==> src/rtl/trace_pkg.sv <==
// Shared definitions for the retire-trace capture controller: FSM encodings,
// trace record layout and the record packing / trigger compare helpers.
package trace_pkg;

    localparam logic [1:0] ST_IDLE  = 2'd0;
    localparam logic [1:0] ST_PRE   = 2'd1;
    localparam logic [1:0] ST_POST  = 2'd2;
    localparam logic [1:0] ST_DRAIN = 2'd3;

    localparam int INSTR_W = 32;
    localparam int VALUE_W = 32;
    localparam int REG_W   = 5;
    localparam int IMM_W   = 12;
    localparam int REC_W   = INSTR_W + VALUE_W + 3 * REG_W + IMM_W;

    // Record layout, MSB first: {instr, rd_value, rd, rs1, rs2, imm}
    localparam int IMM_LSB   = 0;
    localparam int IMM_MSB   = IMM_LSB + IMM_W - 1;
    localparam int RS2_LSB   = IMM_MSB + 1;
    localparam int RS2_MSB   = RS2_LSB + REG_W - 1;
    localparam int RS1_LSB   = RS2_MSB + 1;
    localparam int RS1_MSB   = RS1_LSB + REG_W - 1;
    localparam int RD_LSB    = RS1_MSB + 1;
    localparam int RD_MSB    = RD_LSB + REG_W - 1;
    localparam int VALUE_LSB = RD_MSB + 1;
    localparam int VALUE_MSB = VALUE_LSB + VALUE_W - 1;
    localparam int INSTR_LSB = VALUE_MSB + 1;
    localparam int INSTR_MSB = INSTR_LSB + INSTR_W - 1;

    function automatic logic [REC_W-1:0] pack_record(
        input logic        [INSTR_W-1:0] instr,
        input logic signed [VALUE_W-1:0] rd_value,
        input logic        [REG_W-1:0]   rd,
        input logic        [REG_W-1:0]   rs1,
        input logic        [REG_W-1:0]   rs2,
        input logic signed [IMM_W-1:0]   imm
    );
        logic [REC_W-1:0] rec;
        rec                      = '0;
        rec[INSTR_MSB:INSTR_LSB] = instr;
        rec[VALUE_MSB:VALUE_LSB] = rd_value;
        rec[RD_MSB:RD_LSB]       = rd;
        rec[RS1_MSB:RS1_LSB]     = rs1;
        rec[RS2_MSB:RS2_LSB]     = rs2;
        rec[IMM_MSB:IMM_LSB]     = imm;
        return rec;
    endfunction

    function automatic logic trig_match(
        input logic [INSTR_W-1:0] instr,
        input logic [INSTR_W-1:0] pattern,
        input logic [INSTR_W-1:0] mask
    );
        return ((instr ^ pattern) & mask) == '0;
    endfunction

endpackage

==> src/rtl/trace_ring_buf.sv <==
// Circular trace storage: one synchronous write port and an asynchronous read
// port. Contents are deliberately not reset; occupancy tracking lives outside.
module trace_ring_buf
    import trace_pkg::*;
#(
    parameter int DEPTH = 16,
    parameter int AW    = $clog2(DEPTH)
) (
    input  logic             clk,
    input  logic             we,
    input  logic [AW-1:0]    waddr,
    input  logic [REC_W-1:0] wdata,
    input  logic [AW-1:0]    raddr,
    output logic [REC_W-1:0] rdata
);

    logic [REC_W-1:0] mem [DEPTH];

    always_ff @(posedge clk) begin
        if (we) begin
            mem[waddr] <= wdata;
        end
    end

    assign rdata = mem[raddr];

endmodule

==> src/rtl/trace_capture_ctrl.sv <==
// Retire-trace capture controller: arms, keeps a pre-trigger history window,
// captures until the ring is full, then drains oldest-first over valid/ready.
module trace_capture_ctrl
    import trace_pkg::*;
#(
    parameter int DEPTH    = 16,
    parameter int PRE_TRIG = 4
) (
    input  logic                     clk,
    input  logic                     rst_n,
    input  logic                     arm,
    input  logic                     abort,
    input  logic [INSTR_W-1:0]       trig_instr,
    input  logic [INSTR_W-1:0]       trig_mask,
    input  logic                     ret_valid,
    input  logic [INSTR_W-1:0]       ret_instr,
    input  logic signed [VALUE_W-1:0] ret_rd_value,
    input  logic signed [IMM_W-1:0]  ret_imm,
    input  logic [REG_W-1:0]         ret_rd,
    input  logic [REG_W-1:0]         ret_rs1,
    input  logic [REG_W-1:0]         ret_rs2,
    output logic                     out_valid,
    input  logic                     out_ready,
    output logic [REC_W-1:0]         out_record,
    output logic [1:0]               state,
    output logic                     done
);

    localparam int AW = $clog2(DEPTH);
    localparam logic [AW:0] PRE_OCC  = (AW + 1)'(PRE_TRIG);
    localparam logic [AW:0] FULL_OCC = (AW + 1)'(DEPTH);
    localparam logic [AW:0] ONE_OCC  = (AW + 1)'(1);

    logic [AW-1:0]    wr_ptr;
    logic [AW-1:0]    rd_ptr;
    logic [AW:0]      occ;
    logic [AW:0]      occ_inc;
    logic             hit;
    logic             capture;
    logic             xfer;
    logic [REC_W-1:0] wdata;
    logic [REC_W-1:0] rdata;

    always_comb begin
        occ_inc   = occ + ONE_OCC;
        hit       = ret_valid && trig_match(ret_instr, trig_instr, trig_mask);
        capture   = ret_valid && ((state == ST_PRE) || (state == ST_POST));
        out_valid = (state == ST_DRAIN) && (occ != '0);
        xfer      = out_valid && out_ready;
        // Unread array contents must never leak out while not draining.
        out_record = out_valid ? rdata : '0;
        wdata      = pack_record(ret_instr, ret_rd_value, ret_rd, ret_rs1, ret_rs2, ret_imm);
    end

    always_ff @(posedge clk) begin
        if (!rst_n) begin
            state  <= ST_IDLE;
            wr_ptr <= '0;
            rd_ptr <= '0;
            occ    <= '0;
            done   <= 1'b0;
        end else begin
            done <= 1'b0;
            if (abort) begin
                state  <= ST_IDLE;
                wr_ptr <= '0;
                rd_ptr <= '0;
                occ    <= '0;
            end else begin
                case (state)
                    ST_IDLE: begin
                        if (arm) begin
                            state  <= ST_PRE;
                            wr_ptr <= '0;
                            rd_ptr <= '0;
                            occ    <= '0;
                        end
                    end
                    ST_PRE: begin
                        if (capture) begin
                            wr_ptr <= wr_ptr + 1'b1;
                            if (hit) begin
                                occ   <= occ_inc;
                                state <= (occ_inc == FULL_OCC) ? ST_DRAIN : ST_POST;
                            end else if (occ == PRE_OCC) begin
                                // History window full: slide it, dropping the oldest entry.
                                rd_ptr <= rd_ptr + 1'b1;
                            end else begin
                                occ <= occ_inc;
                            end
                        end
                    end
                    ST_POST: begin
                        if (capture) begin
                            wr_ptr <= wr_ptr + 1'b1;
                            occ    <= occ_inc;
                            if (occ_inc == FULL_OCC) begin
                                state <= ST_DRAIN;
                            end
                        end
                    end
                    ST_DRAIN: begin
                        if (xfer) begin
                            rd_ptr <= rd_ptr + 1'b1;
                            occ    <= occ - ONE_OCC;
                            if (occ == ONE_OCC) begin
                                state <= ST_IDLE;
                                done  <= 1'b1;
                            end
                        end
                    end
                    default: state <= ST_IDLE;
                endcase
            end
        end
    end

    trace_ring_buf #(
        .DEPTH (DEPTH),
        .AW    (AW)
    ) u_ring (
        .clk   (clk),
        .we    (capture),
        .waddr (wr_ptr),
        .wdata (wdata),
        .raddr (rd_ptr),
        .rdata (rdata)
    );

endmodule

==> config.mk <==
export PLATFORM = asap7
export DESIGN_NAME = trace_capture_ctrl
export DESIGN_NICKNAME = d
export VERILOG_FILES = /design/src/rtl/trace_pkg.sv /design/src/rtl/trace_ring_buf.sv /design/src/rtl/trace_capture_ctrl.sv
export SDC_FILE = /design/constraint.sdc
export NUM_CORES = 1
export LEC_CHECK = 0
export BUFFER_PORTS_ARGS = -buffer_cell BUFx4_ASAP7_75t_R
export CAP_MARGIN = 25
export CORE_ASPECT_RATIO = 1.75
export CORE_MARGIN = 2
export CORE_UTILIZATION = 55
export CORNER = WC
export CTS_CLUSTER_DIAMETER = 10
export DETAILED_ROUTE_END_ITERATION = 7
export GPL_TIMING_DRIVEN = 0
export PLACE_DENSITY = 0.79
export SYNTH_ARGS = -nofsm -noshare
export SYNTH_HDL_FRONTEND = slang
export SYNTH_HIERARCHICAL = 1
export SYNTH_MINIMUM_KEEP_SIZE = 0
export SYNTH_SLANG_ARGS = --single-unit
==> constraint.sdc <==
# times in ps, capacitances in fF
create_clock -name clk -period 1385 [get_ports clk]
set_input_delay 415.5 -clock clk [delete_from_list [all_inputs] [get_ports clk]]
set_output_delay 415.5 -clock clk [all_outputs]
set_load 2 [all_outputs]
==> key figures <==
Finish
  • Layout fillers: 9167
  • # diodes: 0
  • Share of layout cells above drive strength 1: 0.297
  • Nets@finish: 8350
  • Design area: 0.00107 sq mm
  • Area Overhead vs Synth: 8.47%

CTS
  • Number of setup buffers added after CTS: 0
  • Worst-Skew Late Latency: 134 ps
  • Clock transition at the registers of the reported paths: 23 ps
  • Root Buffer: BUFx16f
  • H-tree levels: 3
  • Total CTS buffers: 73
  • CTS tree: done
  • Count of cells resized by post-cts repair: 0
  • Clk buf depth: 3
  • Sink Count: 1472
  • CTS Hold Bufs: 0

Floorplan
  • Core Footprint: 0.00179 sq mm
  • Starting Density: 0.553
  • Die area: 0.00217 sq mm
  • Chip width: 36.1 microns
  • Num rows: 207
  • I/O Pins: 256
  • Die height: 60.1 microns

Critical path
  • Arr. time, crit path: 769 ps
  • Slowest cell on crit path: BUFx2
  • Worst EP required: 970 ps
  • Critical Path, Cell by Cell: INVx1 > INVx1 > BUFx2 > BUFx2 > OA211x2 > OA33x2 > AND2x2 > AND2x2 > BUFx4
  • Reg2Reg Capture Point: u_ring/mem[13][40]
  • Crit start category: flip-flop
  • Worst reg2reg startpoint: state[0]
  • Crit path max fanout: 10
  • Reg2reg setup slack: 700 ps
  • R2r worst-path depth: 8
  • Crit-path max cell delay: 90 ps
  • Kind of critical path: flip-flop to output pin
  • CP endpoint kind: output pin

Timing
  • Final TNS setup: 0 ps
  • Worst Tran Pin Value: 224 ps
  • Min cycle time layout: 1184 ps
  • Setup violators final: 0
  • Max Transition Viols Final: 0
  • Max Fclk: 845 MHz
  • Max Clock Skew: 11.0 ps
  • Max-slew headroom: 0.298
  • Final Hold Vio Count: 0
  • RSZ-0062 raised after global routing: false
  • Final critical-path share of the clock period: 0.855

Worst hold path
  • Hold Path Depth: 2
  • HP Class: flip-flop to flip-flop
  • Hold path endpoint: u_ring/mem[14][61]
  • Hold Path Origin: u_ring/mem[14][61]

Yosys
  • Cells after Synth: 7855
  • Yosys reg bits: 1472
  • Avg Cell Area, Syn: 0.126 sq um
  • Yosys warns: 33
  • Yosys cell types: 34
  • Most frequent cell after synthesis: DFFHQNx1
  • Post-synth top area share: 0.434
  • Syn Nets: 8016
  • Main area contributors after synthesis: DFFHQNx1, AO21x1, NOR2x1
  • Area leader, netlist: DFFHQNx1
  • Mapped cell area: 989 sq um
  • Main synth FF type: DFFHQNx1
  • Register area share after synthesis: 0.434
  • Synth top cells by count: DFFHQNx1, AO21x1, NOR2x1
  • Post-synth ARST share: 0

Power
  • PD cells: 1930 mW/mm^2
  • VDD IR max: 2.02 mV
  • Leakage: 14600 nW

Routing
  • M3 WL: 14700 microns
  • DR WL M4: 3060 microns
  • Routed WL: 27300 microns
  • Avg Vias per Cell: 8.11
  • Initial DRC count: 2097
  • Antenna viol nets, final: 0
  • Routed len/inst: 3.12 microns
  • Via count: 71100
  • Initial DRT Pass Iterations: 5
  • DRC: 0
  • Top Layer Used: M7
  • M2 wire length: 8020 microns

Placed design
  • PortBufs: 255
  • Post-DP HPWL: 20600 microns
  • Placed instance area: 0.00103 sq mm
  • Routability cong.: 0.640

Global routing
  • First-pass GRT wire length: 38800 microns
  • Overflow after GRT: 0
  • Vias in the first global route: 65300
  • Largest net degree at the start of global routing: 28
  • All-Layer GR Usage: 0.145

Outcome
  • Status: complete, no violations

Job
  • Max-cap violations: 0
how the worst max path moves through the flow:
stage | start | endpoint | slack (ps) | cells past startpoint
3_5_place_dp | rd_ptr[0] | out_record[90] | 358 | 9
5_1_grt | rd_ptr[0] | out_record[90] | 190 | 9
6_report | rd_ptr[0] | out_record[90] | 201 | 9
3_3_place_gp | rd_ptr[0] | out_record[90] | 358 | 9
4_1_cts | rd_ptr[0] | out_record[90] | 197 | 9
2_1_floorplan | rd_ptr[0] | out_record[10] | 528 | 8
cell type report:
class / instances / area [sq um] / area share
multi-input cells: 4916 / 470 / 0.438
repair buffers: 259 / 26.6 / 0.0248
flip-flops and latches: 1472 / 429 / 0.400
well taps: 518 / 15.1 / 0.0141
plain buffers: 715 / 56.8 / 0.0530
clock inverters: 13 / 1.84 / 0.00171
clock buffers: 118 / 40.2 / 0.0375
inverters: 752 / 33.0 / 0.0307
report_power, final:
| part | total [W] | switching (W) | internal, W | leakage [nW] |
|---|---|---|---|---|
| clock | 0.000856 | 0.000342 | 0.000513 | 909 |
| sequential | 0.00104 | 0.0000141 | 0.00102 | 4880 |
| combinational | 0.000171 | 0.0000708 | 0.0000910 | 8820 |
| total | 0.00207 | 0.000427 | 0.00163 | 14600 |
per-stage QoR:
step / hold WS (ps) / utilization / instances / setup WS [ps] / power, W
finish: 102 / 0.600 / 8763 / 201 / 0.00207
global route: 103 / 0.600 / 8763 / 190 / 0.00210
CTS: 102 / 0.600 / 8763 / 197 / 0.00206
detailed placement: 100 / 0.577 / 8632 / 358 / 0.00124
global placement: 101 / 0.576 / 8628 / 358 / 0.00124
floorplan: 99.0 / - / 7855 / 528 / 0.00120
cells in the final DEF, fill, tap and decap left out, drive strengths merged:
| master | instances |
|---|---|
| OA211 | 733 |
| OR3 | 6 |
| AOI21 | 3 |
| AO222 | 1 |
| OR2 | 7 |
| OA21 | 188 |
| BUF | 1092 |
| OR5 | 1 |
| XNOR2 | 2 |
| NOR2 | 1284 |
| NAND2 | 923 |
| AND4 | 9 |
| CKINVDC | 3 |
| DFFHQN | 1472 |
| AOI22 | 1 |
| AO22 | 14 |
| AO221 | 5 |
| OR4 | 4 |
| AO33 | 1 |
| AND3 | 18 |
| OA33 | 182 |
| AND5 | 8 |
| AOI211 | 5 |
| AO21 | 1288 |
| AND2 | 192 |
| OAI21 | 3 |
| AO32 | 3 |
| INV | 762 |
| XOR2 | 35 |
state kept, by name, summed over array words and instances (netlist names):
register	cells
u_ring/mem	1456
wr_ptr	4
occ	5
done	1
rd_ptr	4
state	2
worst max-delay path, delay by kind of cell, from the launching register on:
family | cells | cell delay [ps]
buffers and inverters | 5 | 334
AOI/OAI and AO/OA | 2 | 143
and+or+nand+nor | 2 | 69
DFF | 1 | 85
routing by layer:
layer	up-vias	global-route usage
M7	-	0.00223
M6	12	0.0000566
M5	18	0.0505
M4	647	0.0367
M3	4971	0.338
M2	38800	0.270
M1	26600	-
logic make-up after synthesis:
kind of cell | share of synthesized area
buffers and inverters | 0.0908
AOI/OAI and AO/OA | 0.252
DFF | 0.434
xor gates and xnor gates | 0.00603
and+or+nand+nor | 0.217
Note: power is estimated with default switching activity, not from simulation.
